**config.mk**
```make
export PLATFORM = asap7
export DESIGN_NAME = uart_tx
export DESIGN_NICKNAME = d
export VERILOG_FILES = /design/src/rtl/uart_pkg.sv /design/src/rtl/uart_tx_serializer.sv /design/src/rtl/uart_tx.sv
export SDC_FILE = /design/constraint.sdc
export NUM_CORES = 1
export LEC_CHECK = 0
export BUFFER_PORTS_ARGS = -buffer_cell BUFx2_ASAP7_75t_R
export CAP_MARGIN = 0
export CORE_MARGIN = 1
export CORE_UTILIZATION = 40
export CORNER = TC
export DETAILED_ROUTE_END_ITERATION = 16
export MAX_ROUTING_LAYER = M5
export PLACE_DENSITY = 0.67
export SETUP_SLACK_MARGIN = 40.0
export SYNTH_ARGS = -nofsm -noshare
export SYNTH_HDL_FRONTEND = slang
export SYNTH_HIERARCHICAL = 1
export SYNTH_MINIMUM_KEEP_SIZE = 0
export SYNTH_SLANG_ARGS = --single-unit
```
**constraint.sdc**
```tcl
# times in ps, capacitances in fF
create_clock -name CLK -period 485 [get_ports CLK]
set_input_delay 48.5 -clock CLK [delete_from_list [all_inputs] [get_ports CLK]]
set_output_delay 48.5 -clock CLK [all_outputs]
set_load 5 [all_outputs]
```
**src/rtl/uart_pkg.sv**
```systemverilog
// uart_pkg: FSM state encoding and parity type constants shared by the UART TX and RX paths
package uart_pkg;
  typedef enum logic [2:0] {
    IDLE   = 3'd0,
    START  = 3'd1,
    DATA   = 3'd2,
    PARITY = 3'd3,
    STOP   = 3'd4
  } uart_state_e;
  localparam logic PAR_EVEN = 1'b0;
  localparam logic PAR_ODD  = 1'b1;
endpackage

```
**src/rtl/uart_tx_serializer.sv**
```systemverilog
// uart_tx_serializer: data register and bit index for the TX path
// Ports: CLK/RST clock and async active-low reset; load captures load_data and clears the index;
// shift_en advances the index; ser_data is the bit to drive on the line after this edge; ser_done marks the last bit on the line.
module uart_tx_serializer #(
  parameter int DATA_WIDTH = 8,
  parameter int CNT_BITS   = 3
) (
  input  logic                  CLK,
  input  logic                  RST,
  input  logic                  load,
  input  logic                  shift_en,
  input  logic [DATA_WIDTH-1:0] load_data,
  output logic                  ser_data,
  output logic                  ser_done
);
  logic [DATA_WIDTH-1:0] data_q;
  logic [CNT_BITS-1:0]   cnt;
  logic [CNT_BITS-1:0]   cnt_nxt;
  // cnt indexes the bit currently on the line; ser_data looks one bit ahead so TX_OUT can stay registered
  always_comb cnt_nxt = shift_en ? cnt + 1'b1 : cnt;
  assign ser_data = data_q[cnt_nxt];
  assign ser_done = cnt == CNT_BITS'(DATA_WIDTH - 1);
  always_ff @(posedge CLK or negedge RST)
    if (!RST) begin
      data_q <= '0;
      cnt    <= '0;
    end else if (load) begin
      data_q <= load_data;
      cnt    <= '0;
    end else if (shift_en)
      cnt <= cnt_nxt;
endmodule

```
**src/rtl/uart_tx.sv**
```systemverilog
// uart_tx: serializes a byte LSB first as start, data, optional parity, stop at one bit per CLK
// Ports: CLK bit-rate clock; RST async active-low reset; P_DATA/PAR_EN/PAR_TYP captured on Data_Valid in IDLE;
// TX_OUT registered serial line idling high; Busy registered, high while a frame is in flight.
module uart_tx
  import uart_pkg::*;
#(
  parameter int DATA_WIDTH = 8,
  parameter int CNT_BITS   = 3
) (
  input  logic                  CLK,
  input  logic                  RST,
  input  logic [DATA_WIDTH-1:0] P_DATA,
  input  logic                  Data_Valid,
  input  logic                  PAR_EN,
  input  logic                  PAR_TYP,
  output logic                  TX_OUT,
  output logic                  Busy
);
  uart_state_e state;
  logic        par_en_q;
  logic        par_q;
  logic        load;
  logic        shift_en;
  logic        ser_data;
  logic        ser_done;
  assign load     = state == IDLE && Data_Valid;
  assign shift_en = state == DATA && !ser_done;
  uart_tx_serializer #(
    .DATA_WIDTH(DATA_WIDTH),
    .CNT_BITS  (CNT_BITS)
  ) u_ser (
    .CLK      (CLK),
    .RST      (RST),
    .load     (load),
    .shift_en (shift_en),
    .load_data(P_DATA),
    .ser_data (ser_data),
    .ser_done (ser_done)
  );
  // Parity is folded at acceptance so later P_DATA/PAR_TYP changes cannot reach the frame in flight
  always_ff @(posedge CLK or negedge RST)
    if (!RST) begin
      state    <= IDLE;
      TX_OUT   <= 1'b1;
      Busy     <= 1'b0;
      par_en_q <= 1'b0;
      par_q    <= 1'b0;
    end else
      case (state)
        IDLE:
          if (Data_Valid) begin
            state    <= START;
            TX_OUT   <= 1'b0;
            Busy     <= 1'b1;
            par_en_q <= PAR_EN;
            par_q    <= ^P_DATA ^ (PAR_TYP == PAR_ODD);
          end
        START: begin
          state  <= DATA;
          TX_OUT <= ser_data;
        end
        DATA:
          if (ser_done) begin
            state  <= par_en_q ? PARITY : STOP;
            TX_OUT <= par_en_q ? par_q : 1'b1;
          end else
            TX_OUT <= ser_data;
        PARITY: begin
          state  <= STOP;
          TX_OUT <= 1'b1;
        end
        STOP: begin
          state  <= IDLE;
          TX_OUT <= 1'b1;
          Busy   <= 1'b0;
        end
        default: begin
          state  <= IDLE;
          TX_OUT <= 1'b1;
          Busy   <= 1'b0;
        end
      endcase
endmodule

```
==> out/qor.csv, run 1 <==
stage,metric,value,unit
synthesis,synth_top_cells_by_count,"AO21x1, DFFASRHQNx1, NOR2x1",
grt,grt_max_degree,22,
timing,max_clock_freq,2.41,GHz
clock_tree,clk_latency,45,ps
drt,antenna_left,0,
critical_path,r2r-start,u_ser/cnt[2],
final_layout,n_antenna_cell,0,
critical_path,required,515,ps
final_layout,fillers,224,
synthesis,synth.avg_cell_area,0.138,sq um
critical_path,crit_type,register to register,
critical_path,cpPeakStageDelay,71,ps
timing,min_period_over_period,85.4,%
critical_path,cp_top_family,compound AO/OA/AOI/OAI gates,
flow_run,maxCapViolCount,0,
critical_path,cp-startpoint,u_ser/cnt[2],
critical_path,path_buf_inv,2,
floorplanning,dieArea,70.4,sq um
synthesis,yosysTopAreaCell,DFFASRHQNx1,
clock_tree,root_buffer,BUFx2,
drt,drcViolationCount,0,
status,status,completed,
critical_path,critPathLaunchType,register,
drt,drt-total-wl,260,um
timing,final_max_slew_viol_count,0,
critical_path,worstPathCellList,OR3x1 > INVx1 > NOR2x1 > AND3x1 > INVx3 > OR4x1 > OA211x2 > OA211x2 > AOI21x1 > OA21x2 > AO21x1 > OR3x1 > AO21x1,
final_layout,syn2layout_area_growth,17.8,%
worst_hold_path,hold_path.class,input pin to async pin,
critical_path,reg2reg_slack,71,ps
critical_path,worstPathArrival,444,ps
clock_tree,post_cts_resized,0,
floorplanning,die_h,8.39,um
critical_path,crit_slowest_cell,DFFASRHQNx1,
critical_path,rr_endpoint,TX_OUT,
clock_tree,ctsHtreeMaxLevel,1,
clock_tree,cts_buffers,3,
timing,hold_violations,0,
timing,hold-worst-slack,4.60,ps
clock_tree,cts.sinks,18,
place,port_buffers,14,
critical_path,cp-end-kind,register,
final_layout,drive_above_1_share,30.4,%
floorplanning,initial_utilization,41.6,%
synthesis,synth_top_area_share,41.8,%
final_layout,multi_input_area,8.02,sq um
grt,grtUsageTotal,6.80,%
clock_tree,hold_buffers,0,
critical_path,cp_max_fo,7,
timing,rsz0062_at_grt,false,
timing,tightest_slew,178,ps
synthesis,synthesis.area,16.3,sq um
synthesis,ys_ff_latch,18,
floorplanning,ios,15,
timing,layout_min_cycle_time,414,ps
synthesis,synthCells,118,
pwr,power.density,13400,mW/mm^2
pwr,p_leak,11.9,nW
timing,setup_viol,0,
drt,num_vias,1073,
drt,vias_per_cell,5.53,
timing,fin_skew,3.99,ps
grt,grt_pass1_vias,1063,
synthesis,yosysMostFrequentCell,AO21x1,
synthesis,ys.flop_type,DFFASRHQNx1,
synthesis,yosysSeqAreaShare,41.8,%
grt,grt_pass1_wl,467,um
pwr,peakVddDrop,3.25,mV
synthesis,async_reset_ff_share,100,%
final_layout,nNetsFinal,162,
clock_tree,clock_path_buffers,2,
place,place.gp.congestion,0.510,
floorplanning,core_region_area,39.2,sq um
synthesis,yosys_warnings,33,
drt,dr.pass1.iters,2,
critical_path,reg2regPathDepth,13,
final_layout,seq_area,6.82,sq um
timing,relSlewSlack,44.4,%
floorplanning,die_w,8.39,um
floorplanning,rows,23,
clock_tree,cts_tree,done,
clock_tree,clk_pin_slew_worst_paths,32,ps
drt,drt_iter0_drc,36,
synthesis,ys_top_cells_by_area,"DFFASRHQNx1, AO21x1, NOR2x1",
grt,grt_overflow_total,0,
clock_tree,post-cts-setup-buffers,0,
timing,tns,0,ps
synthesis,synth.distinct_cells,27,
drt,avgRoutedWirePerCell,1.34,um
place,dp_hpwl,204,um
layer usage:
layer | vias up | global-route usage [%] | routed length [um]
M7 | - | - | 0
M6 | 0 | - | 0
M5 | 0 | 2.02 | 9
M4 | 6 | 1.32 | 14
M3 | 39 | 11.1 | 135
M2 | 604 | 11.0 | 100
M1 | 424 | - | -
per-stage QoR:
step	std cells	setup slack (ps)	total power [mW]	utilization [%]	cell area, sq um
finish	194	70.8	0.258	49.0	19.2
global route	194	56.8	0.269	49.0	19.2
CTS	194	71.2	0.259	49.0	19.2
detailed placement	190	77.4	0.233	48.0	18.8
global placement	190	83.6	0.230	48.0	18.8
floorplan	134	75.8	0.225	-	17.0
sequential cells by signal, summed over array words and instances, names as in the netlist:
| signal | cells |
|---|---|
| par_en_q | 1 |
| TX_OUT | 1 |
| u_ser/cnt | 3 |
| state | 3 |
| u_ser/data_q | 8 |
| Busy | 1 |
| par_q | 1 |
where the power goes:
part	internal (mW)	switching [mW]
clock network	0.0133	0.0137
registers	0.0711	0.0188
logic	0.0749	0.0664
total	0.159	0.0989
cell usage in the layout, fill, tap and decap left out:
cell type    instances
AO22x1               2
BUFx3                2
AND2x2               5
OA21x2               4
BUFx8                1
DFFASRHQNx1         18
OR3x1                5
OR4x1                2
INVx2                2
NAND2x1              3
XOR2x2               3
AOI21x1              1
TIEHIx1             18
OR3x2                1
INVx1               11
XNOR2x1              3
XNOR2x2              4
AND3x1               5
AND4x1               1
OAI22x1              1
AO21x2               1
INVx3                1
BUFx2               17
AO21x1              20
NOR2x1              13
OA211x2              4
logic make-up after synthesis:
family / share of synthesized area [%]
and+or+nand+nor: 19.1
other: 0.536
AOI/OAI and AO/OA: 19.9
DFF: 41.8
xor gates and xnor gates: 10.1
buffers and inverters: 8.57
how the worst max path moves through the flow:
stage             end  cells after the start  slack, ps
6_report       TX_OUT                     13         71
5_1_grt        TX_OUT                     13         57
4_1_cts        TX_OUT                     13         71
3_5_place_dp   TX_OUT                     13         77
3_3_place_gp   TX_OUT                     13         84
2_1_floorplan  TX_OUT                     14         76
layout make-up:
class                      instances  share of cell area, %
sequential                        18                   35.5
inverter                          14                   3.49
tap                               46                   6.97
clock buffer                       4                   2.05
multi-input combinational         78                   41.7
timing repair buffer              16                   6.22
tie                               18                   4.09
Note: power is estimated with default switching activity, not from simulation.
==> run 2: changes to the inputs <==
--- a/config.mk
+++ b/config.mk
@@ -7,12 +7,11 @@
 export LEC_CHECK = 0
 export BUFFER_PORTS_ARGS = -buffer_cell BUFx2_ASAP7_75t_R
 export CAP_MARGIN = 0
-export CORE_MARGIN = 1
-export CORE_UTILIZATION = 40
+export CORE_UTILIZATION = 57
 export CORNER = TC
 export DETAILED_ROUTE_END_ITERATION = 16
 export MAX_ROUTING_LAYER = M5
-export PLACE_DENSITY = 0.67
+export PLACE_DENSITY = 0.87
 export SETUP_SLACK_MARGIN = 40.0
 export SYNTH_ARGS = -nofsm -noshare
 export SYNTH_HDL_FRONTEND = slang
==> constraint.sdc (replaced) <==
# times in ps, capacitances in fF
create_clock -name CLK -period 485 [get_ports CLK]
set_input_delay 48.5 -clock CLK [delete_from_list [all_inputs] [get_ports CLK]]
set_output_delay 48.5 -clock CLK [all_outputs]
set_load 10 [all_outputs]
==> run 2 against run 1 <==
Against the previous run: design area fell by 1.2%; clock power barely moved; clock skew barely moved; largest cell class unchanged; critical path depth did not move; register-to-register slack barely moved; critical path type unchanged; final cell count fell by 4.1%; non-clock buffer count did not move.
==> out/qor.csv, run 2 (same netlist as run 1, synthesis figures left out) <==
stage,metric,value,unit,change
timing,fin_skew,3.99,ps,+0.00141 ps
grt,grt_overflow_total,0,,unchanged
pwr,p_leak,11.9,nW,unchanged
critical_path,cp_max_fo,7,,unchanged
pwr,peakVddDrop,6.57,mV,+100%
final_layout,nNetsFinal,162,,unchanged
place,dp_hpwl,202,um,-0.74%
clock_tree,post_cts_resized,0,,unchanged
final_layout,layout_commonest_cell,AO21x1,,
timing,max_clock_freq,2.42,GHz,+0.13%
grt,grt_pass1_wl,452,um,-3.2%
worst_hold_path,hold_path.class,input pin to async pin,,
floorplanning,ios,15,,unchanged
final_layout,top_regs,"u_ser/data_q (8), state (3), u_ser/cnt (3)",,
drt,dr.pass1.iters,2,,unchanged
grt,use_m3,14.1,%,+3.0 points
place,port_buffers,14,,unchanged
clock_tree,clk_pin_slew_worst_paths,31,ps,about the same
floorplanning,die_h,7.35,um,-12%
drt,drt-total-wl,265,um,+1.9%
critical_path,worstPathArrival,448,ps,+3 ps
grt,grt_pass1_vias,1058,,-0.47%
final_layout,largest_reg_flops,8,,unchanged
drt,avgRoutedWirePerCell,1.42,um,+6.3%
timing,hold-worst-slack,5.47,ps,+0.875 ps
pwr,power.density,13900,mW/mm^2,+3.4%
final_layout,largest-register,u_ser/data_q,,
drt,antenna_left,0,,unchanged
timing,layout_min_cycle_time,414,ps,-0.549 ps
flow_run,maxCapViolCount,0,,unchanged
floorplanning,dieArea,54.1,sq um,-23%
timing,tightest_slew,175,ps,-3.16 ps
timing,hold_violations,0,,unchanged
clock_tree,hold_buffers,0,,unchanged
critical_path,required,519,ps,+4 ps
floorplanning,initial_utilization,60.2,%,+19 points
timing,setup_viol,0,,unchanged
timing,min_period_over_period,85.3,%,-0.11 points
timing,final_max_slew_viol_count,0,,unchanged
critical_path,reg2regPathDepth,13,,unchanged
clock_tree,cts_buffers,3,,unchanged
drt,drt_iter0_drc,74,,+110%
final_layout,drive_above_1_share,30.4,%,unchanged
timing,rsz0062_at_grt,false,,
drt,vias_per_cell,5.87,,+6.1%
grt,grtUsageTotal,9.05,%,+2.3 points
drt,num_vias,1091,,+1.7%
clock_tree,ctsHtreeMaxLevel,1,,unchanged
final_layout,n_antenna_cell,0,,unchanged
critical_path,reg2reg_slack,71,ps,about the same
critical_path,critPathLaunchType,register,,
final_layout,fillers,135,,-40%
drt,drcViolationCount,0,,unchanged
critical_path,r2r-start,u_ser/cnt[2],,
timing,relSlewSlack,45.3,%,+0.99 points
critical_path,cp-end-kind,register,,
floorplanning,die_w,7.35,um,-12%
floorplanning,core_region_area,27.1,sq um,-31%
pwr,finalPower,264,uW,+2.1%
critical_path,rr_endpoint,TX_OUT,,
timing,tns,0,ps,unchanged
clock_tree,cts.sinks,18,,unchanged
grt,globalRoutem2Util,14.2,%,+3.2 points
final_layout,layout_common_cells,"AO21x1, DFFASRHQNx1, TIEHIx1",,
clock_tree,post-cts-setup-buffers,0,,unchanged
final_layout,syn2layout_area_growth,16.3,%,
grt,busiest_layer,M2,,
clock_tree,clk_latency,46,ps,about the same
clock_tree,root_buffer,BUFx2,,
grt,grtUsagem4,2.42,%,+1.1 points
floorplanning,rows,19,,-17%
status,status,completed,,
clock_tree,cts_tree,done,,
place,place.gp.congestion,0.573,,+12%
grt,grt_max_degree,22,,unchanged
clock_tree,clock_path_buffers,2,,unchanged
critical_path,crit_type,register to register,,
[run 2: routing by layer]
metal	routed length [um]	share of wire [%]
M2	99	37
M3	138	52
M4	17	6.4
M5	9	3.4
M6	0	0
M7	0	0
[run 2: power by group]
part / switching, mW / internal, mW / leakage, nW
combinational: 0.0715 / 0.0750 / 8.44
clock: 0.0137 / 0.0133 / 0.443
sequential: 0.0192 / 0.0711 / 3.02
total: 0.104 / 0.159 / 11.9
[run 2: cell type report]
class	count	area, sq um	share of cell area (%)
well taps	38	1.11	5.83
inverters	14	0.671	3.53
multi-input cells	78	8.02	42.2
clock buffers	4	0.394	2.07
tie cells	18	0.787	4.14
repair buffers	16	1.20	6.29
flip-flops and latches	18	6.82	35.9
[run 2: per-stage QoR]
stage / utilization (%) / std cells / cell area [sq um] / setup WS [ps]
after CTS: 70.0 / 186 / 19.0 / 75.4
final: 70.0 / 186 / 19.0 / 71.4
after global routing: 70.0 / 186 / 19.0 / 59.4
after floorplan: - / 134 / 17.0 / 75.8
after global placement: 68.5 / 182 / 18.6 / 87.2
after detailed placement: 68.5 / 182 / 18.6 / 78.3
[run 2: worst max-delay path: stages (launching register included)]
cell	delay, ps
DFFASRHQNx1	72
OR3x1	22
INVx1	15
NOR2x1	17
AND3x1	52
INVx3	22
OR3x2	50
AO21x1	26
OA211x2	38
AOI21x1	15
OA21x2	23
AO21x1	15
OR3x1	16
AO21x1	18
[run 2: worst max path at each step]
stage / to / slack [ps] / startpoint
finish: TX_OUT / 71 / u_ser/cnt[2]
global route: TX_OUT / 59 / u_ser/cnt[2]
CTS: TX_OUT / 75 / u_ser/cnt[2]
detailed placement: TX_OUT / 78 / u_ser/cnt[2]
global placement: TX_OUT / 87 / u_ser/cnt[2]
floorplan: TX_OUT / 76 / u_ser/cnt[0]
==> run 3: changes to the inputs <==
--- a/config.mk
+++ b/config.mk
@@ -5,8 +5,8 @@
 export SDC_FILE = /design/constraint.sdc
 export NUM_CORES = 1
 export LEC_CHECK = 0
-export BUFFER_PORTS_ARGS = -buffer_cell BUFx2_ASAP7_75t_R
-export CAP_MARGIN = 0
+export BUFFER_PORTS_ARGS = -buffer_cell BUFx3_ASAP7_75t_R
+export CAP_MARGIN = 40
 export CORE_UTILIZATION = 57
 export CORNER = TC
 export DETAILED_ROUTE_END_ITERATION = 16
==> run 3 against run 2 <==
Against the previous run: hold slack better by 8.6 ps; global-route usage down 0.35 points; sequential share of layout area down 0.52 points; via count down 1.3%; sequential power down 0.7%; non-clock buffer count up 1; clock skew up 0.16 ps; clock power about the same; largest power group unchanged.
==> out/qor.csv, run 3 (same netlist as run 1, synthesis figures left out) <==
stage,metric,value,unit,change
final_layout,top_regs,"u_ser/data_q (8), state (3), u_ser/cnt (3)",,
critical_path,crit_type,register to register,,
floorplanning,die_h,7.35,um,unchanged
floorplanning,die_w,7.35,um,unchanged
place,dp_hpwl,199,um,-1.7%
final_layout,nNetsFinal,163,,+0.62%
timing,fin_skew,4.15,ps,+0.164 ps
final_layout,layout_common_cells,"AO21x1, DFFASRHQNx1, TIEHIx1",,
floorplanning,core_region_area,27.1,sq um,unchanged
timing,layout_min_cycle_time,416,ps,+2.67 ps
final_layout,fin_area,19.3,sq um,+1.5%
final_layout,drive_above_1_share,30.9,%,+0.47 points
drt,drt-total-wl,256,um,-3.4%
critical_path,r2r-start,u_ser/cnt[2],,
floorplanning,ios,15,,unchanged
clock_tree,cts.sinks,18,,unchanged
place,port_buffers,14,,unchanged
timing,rsz0062_at_grt,false,,
final_layout,largest-register,u_ser/data_q,,
floorplanning,initial_utilization,60.2,%,unchanged
final_layout,layout_commonest_cell,AO21x1,,
flow_run,maxCapViolCount,0,,unchanged
timing,tns,0,ps,unchanged
place,place.gp.congestion,0.547,,-4.7%
final_layout,seq_area,6.82,sq um,unchanged
critical_path,cp-startpoint,u_ser/cnt[2],,
floorplanning,rows,19,,unchanged
critical_path,rr_endpoint,TX_OUT,,
drt,avgRoutedWirePerCell,1.37,um,-3.9%
drt,dr.pass1.iters,3,,+1
final_layout,syn2layout_area_growth,18.0,%,
pwr,power.density,13800,mW/mm^2,-0.92%
drt,drcViolationCount,0,,unchanged
drt,dr_wl_m4,20,um,+18%
critical_path,worstPathArrival,450,ps,+3 ps
timing,relSlewSlack,45.2,%,-0.12 points
grt,grt_max_degree,22,,unchanged
clock_tree,ctsHtreeMaxLevel,1,,unchanged
final_layout,largest_reg_flops,8,,unchanged
final_layout,n_antenna_cell,0,,unchanged
drt,m2_length,92,um,-7.1%
clock_tree,clk_latency,46,ps,about the same
clock_tree,clock_path_buffers,2,,unchanged
floorplanning,dieArea,54.1,sq um,unchanged
critical_path,reg2reg_slack,69,ps,-3 ps
timing,setup_viol,0,,unchanged
grt,grtUsageTotal,8.70,%,-0.35 points
critical_path,required,519,ps,about the same
timing,final_max_slew_viol_count,0,,unchanged
place,postPlaceCellArea,18.8,sq um,+1.1%
timing,max_clock_freq,2.40,GHz,-0.64%
final_layout,fillers,132,,-2.2%
clock_tree,cts_tree,done,,
pwr,peakVddDrop,6.00,mV,-8.8%
critical_path,critPathLaunchType,register,,
critical_path,reg2regPathDepth,13,,unchanged
pwr,finalPower,265,uW,+0.52%
status,status,completed,,
clock_tree,post-cts-setup-buffers,0,,unchanged
clock_tree,clk_pin_slew_worst_paths,32,ps,about the same
critical_path,cp-end-kind,register,,
drt,drt_iter0_drc,32,,-57%
place,dp.cells,182,,unchanged
critical_path,cp_max_fo,7,,unchanged
final_layout,multi_input_area,8.02,sq um,unchanged
clock_tree,cts_buffers,3,,unchanged
timing,min_period_over_period,85.8,%,+0.55 points
drt,vias_per_cell,5.76,,-1.8%
drt,antenna_left,0,,unchanged
drt,num_vias,1077,,-1.3%
timing,hold_violations,0,,unchanged
worst_hold_path,hold_path.class,input pin to async pin,,
grt,grt_overflow_total,0,,unchanged
drt,wl_m3,136,um,-1.4%
timing,worst_slack,68.7,ps,-2.67 ps
clock_tree,root_buffer,BUFx2,,
final_layout,final_cells,187,,+0.54%
grt,grt_pass1_wl,445,um,-1.5%
timing,tightest_slew,175,ps,+0.368 ps
grt,grt_pass1_vias,1038,,-1.9%
place,place_ws,74.5,ps,-3.79 ps
pwr,p_leak,12.5,nW,+4.7%
-- run 3: repair_timing --
item | 4_1_cts | 5_1_grt
hold buffers | 1 | 0
hold endpoints to repair | 17 | 0
gates resized for setup | 0 | 0
endpoints found under the setup margin | 0 | 0
-- run 3: layout make-up --
cell class | instances | share of cell area, %
Sequential cell | 18 | 35.4
Tap cell | 38 | 5.75
Timing Repair Buffer | 17 | 7.64
Inverter | 14 | 3.48
Multi-Input combinational cell | 78 | 41.6
Clock buffer | 4 | 2.04
Tie cell | 18 | 4.08
-- run 3: layer usage --
| metal | up-vias | GRT usage (%) | part of all wire, % |
|---|---|---|---|
| M4 | 11 | 2.17 | 7.8 |
| M3 | 52 | 13.7 | 53 |
| M5 | 0 | 2.55 | 2.7 |
| M1 | 427 | - | - |
| M7 | - | - | 0 |
| M2 | 587 | 14.2 | 36 |
| M6 | 0 | - | 0 |
-- run 3: worst max-delay path, cell delays in order (launching register included) --
cell and delay, ps:
DFFASRHQNx1 72, OR3x1 22, INVx1 16, NOR2x1 16
AND3x1 52, INVx3 22, OR4x1 40, OA211x2 38
OA211x2 37, AOI21x1 16, OA21x2 23, AO21x1 15
OR3x1 16, AO21x1 18
-- run 3: metrics by stage --
| step | hold WS [ps] | utilization [%] |
|---|---|---|
| after global placement | 53.8 | 69.3 |
| after floorplan | 21.8 | - |
| after detailed placement | 53.8 | 69.3 |
| after global routing | 13.9 | 71.0 |
| after CTS | 14.0 | 71.0 |
| final | 14.1 | 71.0 |
-- run 3: worst max path at each step --
stage	depth (start not counted)	slack [ps]	to
3_3_place_gp	13	85	TX_OUT
5_1_grt	13	58	TX_OUT
2_1_floorplan	14	76	TX_OUT
6_report	13	69	TX_OUT
3_5_place_dp	13	75	TX_OUT
4_1_cts	13	71	TX_OUT
-- run 3: power by group --
group          switching [mW]  leakage, nW  total [mW]  internal, mW
Combinational          0.0717         9.00       0.148        0.0766
Sequential             0.0187         3.02      0.0898        0.0711
Clock                  0.0138        0.443      0.0271        0.0133
Total                   0.104         12.5       0.265         0.161
